<file path="src/rtl/keypad_pkg.sv">
// Shared types and constants for the 4x4 keypad scanner and its consumers.
// Key codes are col*4 + row, matching the scanner's key_code output.
package keypad_pkg;

  typedef enum logic [1:0] {
    IDLE,
    DEBOUNCE,
    PRESSED,
    RELEASE
  } kp_state_e;

  typedef enum logic [1:0] {
    EMPTY,
    SINGLE,
    MULTI
  } frame_class_e;

  typedef struct packed {
    frame_class_e cls;
    logic [3:0]   key;
  } frame_info_t;

  localparam logic [3:0] KEY_UP    = 4'd1;
  localparam logic [3:0] KEY_LEFT  = 4'd4;
  localparam logic [3:0] KEY_RIGHT = 4'd6;
  localparam logic [3:0] KEY_DOWN  = 4'd9;
  localparam logic [3:0] KEY_PAUSE = 4'd15;

  // key is only meaningful when cls == SINGLE
  function automatic frame_info_t classify_frame(input logic [15:0] frame);
    frame_info_t info;
    logic [4:0]  ones;
    ones     = '0;
    info.key = '0;
    for (int unsigned i = 0; i < 16; i++) begin
      if (frame[i]) begin
        ones     = ones + 5'd1;
        info.key = 4'(i);
      end
    end
    if (ones == 5'd0) begin
      info.cls = EMPTY;
    end else if (ones == 5'd1) begin
      info.cls = SINGLE;
    end else begin
      info.cls = MULTI;
    end
    return info;
  endfunction

endpackage

</file>
<file path="src/rtl/keypad_col_driver.sv">
// Column scan engine: walks an active-low column strobe, synchronises the row
// lines and assembles a 16-bit frame of pressed keys (bit index = col*4 + row).
module keypad_col_driver #(
  parameter int unsigned SCAN_DIV = 5000
) (
  input  logic        clk,
  input  logic        rst,
  input  logic [3:0]  key_row,
  output logic [3:0]  key_col,
  output logic [15:0] frame,
  output logic        frame_done
);

  localparam int unsigned DIV_W = $clog2(SCAN_DIV);
  localparam logic [DIV_W-1:0] DIV_LAST = DIV_W'(SCAN_DIV - 1);

  logic [3:0]       row_meta_q;
  logic [3:0]       row_sync_q;
  logic [3:0]       row_s;
  logic [DIV_W-1:0] div_cnt_q, div_cnt_d;
  logic [1:0]       col_idx_q, col_idx_d;
  logic [3:0]       key_col_q, key_col_d;
  logic [15:0]      snapshot_q, snapshot_d;
  logic             sample;

  // Rows idle high (pull-ups), so the synchroniser resets to "nothing pressed".
  always_ff @(posedge clk or negedge rst) begin
    if (!rst) begin
      row_meta_q <= '1;
      row_sync_q <= '1;
    end else begin
      row_meta_q <= key_row;
      row_sync_q <= row_meta_q;
    end
  end

  assign row_s = ~row_sync_q;

  always_comb begin
    sample     = (div_cnt_q == DIV_LAST);
    div_cnt_d  = div_cnt_q + 1'b1;
    col_idx_d  = col_idx_q;
    snapshot_d = snapshot_q;
    if (sample) begin
      div_cnt_d = '0;
      col_idx_d = col_idx_q + 2'd1;
      snapshot_d[{col_idx_q, 2'b00} +: 4] = row_s;
    end
    key_col_d = ~(4'b0001 << col_idx_d);
  end

  always_ff @(posedge clk or negedge rst) begin
    if (!rst) begin
      div_cnt_q  <= '0;
      col_idx_q  <= '0;
      key_col_q  <= 4'b1110;
      snapshot_q <= '0;
    end else begin
      div_cnt_q  <= div_cnt_d;
      col_idx_q  <= col_idx_d;
      key_col_q  <= key_col_d;
      snapshot_q <= snapshot_d;
    end
  end

  // Column 3 is merged in directly so the full frame is usable on frame_done itself.
  assign frame      = {row_s, snapshot_q[11:0]};
  assign frame_done = sample && (col_idx_q == 2'd3);
  assign key_col    = key_col_q;

endmodule

</file>
<file path="src/rtl/keypad_scanner.sv">
// 4x4 keypad front end: classifies each scanned frame and debounces it down to
// one accepted key, reported as a registered code with a one-cycle valid pulse.
module keypad_scanner
  import keypad_pkg::*;
#(
  parameter int unsigned SCAN_DIV       = 5000,
  parameter int unsigned DEBOUNCE_SCANS = 4
) (
  input  logic       clk,
  input  logic       rst,
  input  logic [3:0] key_row,
  output logic [3:0] key_col,
  output logic [3:0] key_code,
  output logic       key_valid,
  output logic       key_held
);

  localparam int unsigned DEB_W = $clog2(DEBOUNCE_SCANS + 1);
  localparam logic [DEB_W-1:0] DEB_MAX = DEB_W'(DEBOUNCE_SCANS);
  localparam logic [DEB_W-1:0] DEB_ONE = DEB_W'(1);

  logic [15:0]      frame;
  logic             frame_done;
  frame_info_t      info;
  logic             is_empty;
  logic             is_single;

  kp_state_e        state_q, state_d;
  logic [DEB_W-1:0] deb_cnt_q, deb_cnt_d;
  logic [DEB_W-1:0] deb_inc;
  logic [3:0]       cand_q, cand_d;
  logic [3:0]       key_code_q, key_code_d;
  logic             key_valid_q, key_valid_d;
  logic             key_held_q, key_held_d;

  keypad_col_driver #(
    .SCAN_DIV(SCAN_DIV)
  ) u_col_driver (
    .clk       (clk),
    .rst       (rst),
    .key_row   (key_row),
    .key_col   (key_col),
    .frame     (frame),
    .frame_done(frame_done)
  );

  assign info      = classify_frame(frame);
  assign is_empty  = (info.cls == EMPTY);
  assign is_single = (info.cls == SINGLE);
  assign deb_inc   = (deb_cnt_q == DEB_MAX) ? deb_cnt_q : deb_cnt_q + 1'b1;

  always_comb begin
    state_d     = state_q;
    deb_cnt_d   = deb_cnt_q;
    cand_d      = cand_q;
    key_code_d  = key_code_q;
    key_valid_d = 1'b0;
    key_held_d  = key_held_q;
    if (frame_done) begin
      case (state_q)
        IDLE: begin
          if (is_single) begin
            cand_d = info.key;
            if (DEBOUNCE_SCANS == 1) begin
              key_code_d  = info.key;
              key_valid_d = 1'b1;
              key_held_d  = 1'b1;
              deb_cnt_d   = '0;
              state_d     = PRESSED;
            end else begin
              deb_cnt_d = DEB_ONE;
              state_d   = DEBOUNCE;
            end
          end
        end
        DEBOUNCE: begin
          if (is_single && info.key == cand_q) begin
            deb_cnt_d = deb_inc;
            if (deb_inc == DEB_MAX) begin
              key_code_d  = cand_q;
              key_valid_d = 1'b1;
              key_held_d  = 1'b1;
              deb_cnt_d   = '0;
              state_d     = PRESSED;
            end
          end else if (is_single) begin
            cand_d    = info.key;
            deb_cnt_d = DEB_ONE;
          end else begin
            deb_cnt_d = '0;
            state_d   = IDLE;
          end
        end
        // Ghosted/chorded frames still count as "something pressed" here.
        PRESSED: begin
          if (is_empty) begin
            if (DEBOUNCE_SCANS == 1) begin
              key_held_d = 1'b0;
              deb_cnt_d  = '0;
              state_d    = IDLE;
            end else begin
              deb_cnt_d = DEB_ONE;
              state_d   = RELEASE;
            end
          end
        end
        RELEASE: begin
          if (is_empty) begin
            deb_cnt_d = deb_inc;
            if (deb_inc == DEB_MAX) begin
              key_held_d = 1'b0;
              deb_cnt_d  = '0;
              state_d    = IDLE;
            end
          end else begin
            deb_cnt_d = '0;
            state_d   = PRESSED;
          end
        end
        default: begin
          deb_cnt_d = '0;
          state_d   = IDLE;
        end
      endcase
    end
  end

  always_ff @(posedge clk or negedge rst) begin
    if (!rst) begin
      state_q     <= IDLE;
      deb_cnt_q   <= '0;
      cand_q      <= '0;
      key_code_q  <= '0;
      key_valid_q <= 1'b0;
      key_held_q  <= 1'b0;
    end else begin
      state_q     <= state_d;
      deb_cnt_q   <= deb_cnt_d;
      cand_q      <= cand_d;
      key_code_q  <= key_code_d;
      key_valid_q <= key_valid_d;
      key_held_q  <= key_held_d;
    end
  end

  assign key_code  = key_code_q;
  assign key_valid = key_valid_q;
  assign key_held  = key_held_q;

endmodule

</file>
<file path="config.mk">
export PLATFORM = ihp-sg13g2
export DESIGN_NAME = keypad_scanner
export DESIGN_NICKNAME = d
export VERILOG_FILES = /design/src/rtl/keypad_pkg.sv /design/src/rtl/keypad_col_driver.sv /design/src/rtl/keypad_scanner.sv
export SDC_FILE = /design/constraint.sdc
export NUM_CORES = 1
export LEC_CHECK = 0
export ABC_AREA = 0
export ABC_CLOCK_PERIOD_IN_PS = 2500
export BUFFER_PORTS_ARGS = -buffer_cell sg13g2_buf_2
export CORE_UTILIZATION = 55
export DETAILED_ROUTE_END_ITERATION = 12
export PLACE_DENSITY = 0.75
export SLEW_MARGIN = 20
export SYNTH_ARGS = -nofsm -noshare
export SYNTH_HDL_FRONTEND = slang
export SYNTH_SLANG_ARGS = --single-unit
</file>
<file path="constraint.sdc">
create_clock -name clk -period 2.5 [get_ports clk]
set_input_delay 0.625 -clock clk [delete_from_list [all_inputs] [get_ports clk]]
set_output_delay 0.625 -clock clk [all_outputs]
set_load 0.005 [all_outputs]
</file>
==> out/qor.yml <==
outcome: "complete, no violations"
synth_comb_area_leader: "simple AND/OR/NAND/NOR gates"
timing.setup.critical_path_class: "flip-flop to flip-flop"
drv_fanout: 0
mappedNetlistArea_mm2: 0.00587
worstMarginPinSlew_ns: 0.473
crit-reg2reg-capture: "key_valid$_DFF_PN0_"
clock.fmax_ghz: 0.445
htreeDepth: 3
final_net_count: 414
synthesized_area_per_cell_um2: 15.7
drive_gt1_share_pct: 6.37
timing.final.hold_violations: 0
crit_path_top_delay_cell: "sg13g2_xor2_1"
maxCapViolCount: 0
whs_endpoint: "u_col_driver.row_sync_q[3]$_DFF_PN1_"
ir_worst_vdd_mv: 3.05
route.vias.total: 2663
finalWirelength_mm: 9.24
worst-path-stages: 12
synth_nets: 380
postCtsSetupBuffers: 0
antenna-diode-count: 0
timing.critical_path.buf_inv: 2
dpl-instance-area_mm2: 0.00604
grt_start_max_net_pins: 9
dp_hpwl_mm: 7.28
final_design_area_no_fill_mm2: 0.00618
placeableCoreArea_mm2: 0.0101
clk_pin_slew_worst_setup_hold_paths_ns: 0.05
synthDominantAreaCellType: "sg13g2_dfrbpq_1"
setup.reg_to_reg.worst_slack_ns: 0.25
post_layout_nonfiller_instances: 408
worstPathRequired_ns: 2.57
final-max-slew-violation-count: 0
timing.setup.tns_ns: 0
post_synthesis_share_of_cell_area_spent_on_xor_and_xnor_gates_pct: 8.66
timing.final.crit_period_ns: 2.25
global_route.overflow_total: 0
grt_pass1_wl_mm: 15.8
critical_path_arrival_ns: 2.32
synth-seq-area-share_pct: 45.1
cts_bufs_inserted: 9
hold_depth: 0
maximum_fanout_along_the_worst_path: 8
stage_delay_of_the_slowest_cell_on_the_critical_path_ns: 0.24
floorplan.initialDensity_pct: 58.1
setup_viol: 0
fillers: 521
grt_pass1_vias: 2713
tap-cell-count: 0
timing.hold.worst.start: "u_col_driver.row_meta_q[3]$_DFF_PN1_"
post_cts_resized: 0
remaining_drcs: 0
route.metal3.wl_mm: 4.25
setup.worst_path.start_class: "flip-flop"
routed.top_layer: "Metal4"
cell_count_after_synthesis: 374
grt_antenna_before_repair: 0
ctsHoldBuffers: 0
dieWidth_um: 138
design.die.area_mm2: 0.0191
postSynthRegisterBits: 54
clk_path_buf_depth: 2
rows: 26
design.portCount: 16
avgViaCountPerCell: 6.53
regToRegStartpoint: "u_col_driver.snapshot_q[0]$_DFFE_PN0P_"
post_synth_main_area_contributors: "sg13g2_dfrbpq_1, sg13g2_xnor2_1, sg13g2_mux2_1"
area_growth_syn_to_layout_pct: 5.32
layout_worst_path_cycle_share_pct: 89.9
placement.io_buffers: 15
clock_latency_reported_for_the_late_side_of_the_worst_skew_pair_ns: 0.24
synth_top_cell_area_share_pct: 45.1
setup_repair_after_global_routing_missed_its_margin: "false"
post-layout-total-power_mw: 1.53
synthMuxAreaShare_pct: 4.64
slew-limit-headroom_pct: 81.1
synth_simple_gate_area_share_pct: 24.6
routed-wl-metal4_um: 237
drt-initial-drc-count: 184
synth_compound_gate_area_share_pct: 11.7
final_core_utilization_pct: 61.2
firstDrtPassIters: 4
cts.sink_count: 54
placer_s_final_routability_congestion_estimate: 0.481
ordered_cell_list_for_the_critical_path: "buf_1 > xor2_1 > nand2_1 > a21oi_1 > nor3_1 > nor4_1 > a22oi_1 > a21oi_1 > and3_1 > buf_1 > nand2_1 > nor4_1"
critical_path.endpoint_type: "flip-flop"
drtAntennaViolNets: 0
timing.hold.worst.class: "flip-flop to flip-flop"
yosys_warnings: 1
reg2regPathDepth: 12
cp_top_family: "simple AND/OR/NAND/NOR gates"
clock_tree.root_cell: "sg13g2_buf_4"
die_h_um: 138
synthDistinctLibCells: 29
placedCellCount: 397
skew_ns: 0.00545
grt.total_usage_pct: 7.08
power_density_mw_per_mm2: 247
tritoncts: "built"
wl_per_cell_um: 22.6
leakagePower_nw: 273
metal2_routed_length_mm: 4.75
[layer usage]
metal / track usage, % / up-vias
Metal1: - / 1411
Metal4: 0 / 0
Metal3: 11.4 / 71
Metal2: 17.7 / 1181
Metal5: 0 / -
[per-stage QoR]
step | hold WS, ns | worst slack [ns]
2_1_floorplan | 0.184 | 0.547
3_5_place_dp | 0.186 | 0.323
6_report | 0.198 | 0.253
3_3_place_gp | 0.184 | 0.365
4_1_cts | 0.199 | 0.302
5_1_grt | 0.205 | 0.0343
[registers in the layout (all words and copies together) (netlist names), 2 cells and up]
register,count
u_col_driver.row_sync_q,4
u_col_driver.key_col,4
u_col_driver.snapshot_q,12
u_col_driver.div_cnt_q,13
state_q,2
cand_q,4
key_code,4
u_col_driver.row_meta_q,4
u_col_driver.col_idx_q,2
deb_cnt_q,3
[placed cells by master (no fill, tap or decap)]
| cell type | n |
|---|---|
| sg13g2_dfrbpq_1 | 54 |
| sg13g2_nand2_1 | 31 |
| sg13g2_inv_1 | 30 |
| sg13g2_nor2_1 | 29 |
| sg13g2_o21ai_1 | 26 |
| sg13g2_buf_1 | 25 |
| sg13g2_a21oi_1 | 24 |
| sg13g2_xnor2_1 | 22 |
| sg13g2_nand3_1 | 16 |
| sg13g2_buf_2 | 16 |
| sg13g2_mux2_1 | 15 |
| sg13g2_nor3_1 | 14 |
| sg13g2_xor2_1 | 13 |
| sg13g2_and2_1 | 10 |
| sg13g2_nand4_1 | 9 |
| sg13g2_buf_4 | 9 |
| sg13g2_nor4_1 | 8 |
| sg13g2_or2_1 | 7 |
| sg13g2_a221oi_1 | 7 |
| sg13g2_a21o_1 | 7 |
| sg13g2_and3_1 | 6 |
| sg13g2_and4_1 | 6 |
| sg13g2_nor2b_1 | 5 |
| sg13g2_nand3b_1 | 4 |
| sg13g2_or3_1 | 4 |
| sg13g2_nand2b_1 | 4 |
| sg13g2_a22oi_1 | 4 |
| sg13g2_or4_1 | 2 |
| sg13g2_nor4_2 | 1 |
[cells by family after synthesis]
| logic type | count (synthesis) |
|---|---|
| XOR/XNOR | 35 |
| flip-flops | 54 |
| buffers and inverters | 46 |
| AO/OA/AOI/OAI | 68 |
| multiplexers | 15 |
| AND/OR/NAND/NOR | 156 |
[worst max path at each step]
stage	startpoint	to
floorplan	u_col_driver.snapshot_q[3]$_DFFE_PN0P_	cand_q[2]$_DFFE_PN0P_
global placement	u_col_driver.snapshot_q[0]$_DFFE_PN0P_	key_held$_DFFE_PN0P_
detailed placement	u_col_driver.snapshot_q[0]$_DFFE_PN0P_	key_held$_DFFE_PN0P_
CTS	u_col_driver.snapshot_q[0]$_DFFE_PN0P_	key_valid$_DFF_PN0_
global route	u_col_driver.snapshot_q[0]$_DFFE_PN0P_	key_valid$_DFF_PN0_
finish	u_col_driver.snapshot_q[0]$_DFFE_PN0P_	key_valid$_DFF_PN0_
[power by group]
part	switching (mW)	internal [mW]
logic	0.0358	0.0178
clock network	0.177	0.135
registers	0.00330	1.16
[Yosys cell counts]
| library cell | n |
|---|---|
| sg13g2_nor4_1 | 8 |
| sg13g2_or4_1 | 2 |
| sg13g2_nor4_2 | 1 |
| sg13g2_xor2_1 | 13 |
| sg13g2_buf_2 | 5 |
| sg13g2_nand2b_1 | 4 |
| sg13g2_nand4_1 | 9 |
| sg13g2_nand3b_1 | 4 |
| sg13g2_a21o_1 | 7 |
| sg13g2_nand2_1 | 31 |
| sg13g2_or2_1 | 7 |
| sg13g2_and2_1 | 10 |
| sg13g2_a21oi_1 | 24 |
| sg13g2_dfrbpq_1 | 54 |
| sg13g2_nor2b_1 | 5 |
| sg13g2_buf_8 | 1 |
| sg13g2_nand3_1 | 16 |
| sg13g2_nor3_1 | 14 |
| sg13g2_a22oi_1 | 4 |
| sg13g2_and3_1 | 6 |
| sg13g2_inv_1 | 28 |
| sg13g2_a221oi_1 | 7 |
| sg13g2_o21ai_1 | 26 |
| sg13g2_mux2_1 | 15 |
| sg13g2_nor2_1 | 29 |
| sg13g2_buf_1 | 12 |
| sg13g2_or3_1 | 4 |
| sg13g2_and4_1 | 6 |
| sg13g2_xnor2_1 | 22 |
[cell type report]
type | instances | area (µm²) | area share, %
clock buffer | 9 | 131 | 2.11
inverter | 28 | 152 | 2.47
multi-input combinational | 274 | 2910 | 47.1
sequential | 54 | 2650 | 42.8
timing repair buffer | 41 | 327 | 5.29
clock inverter | 2 | 10.9 | 0.176
Power figures use the tool's default switching activity.
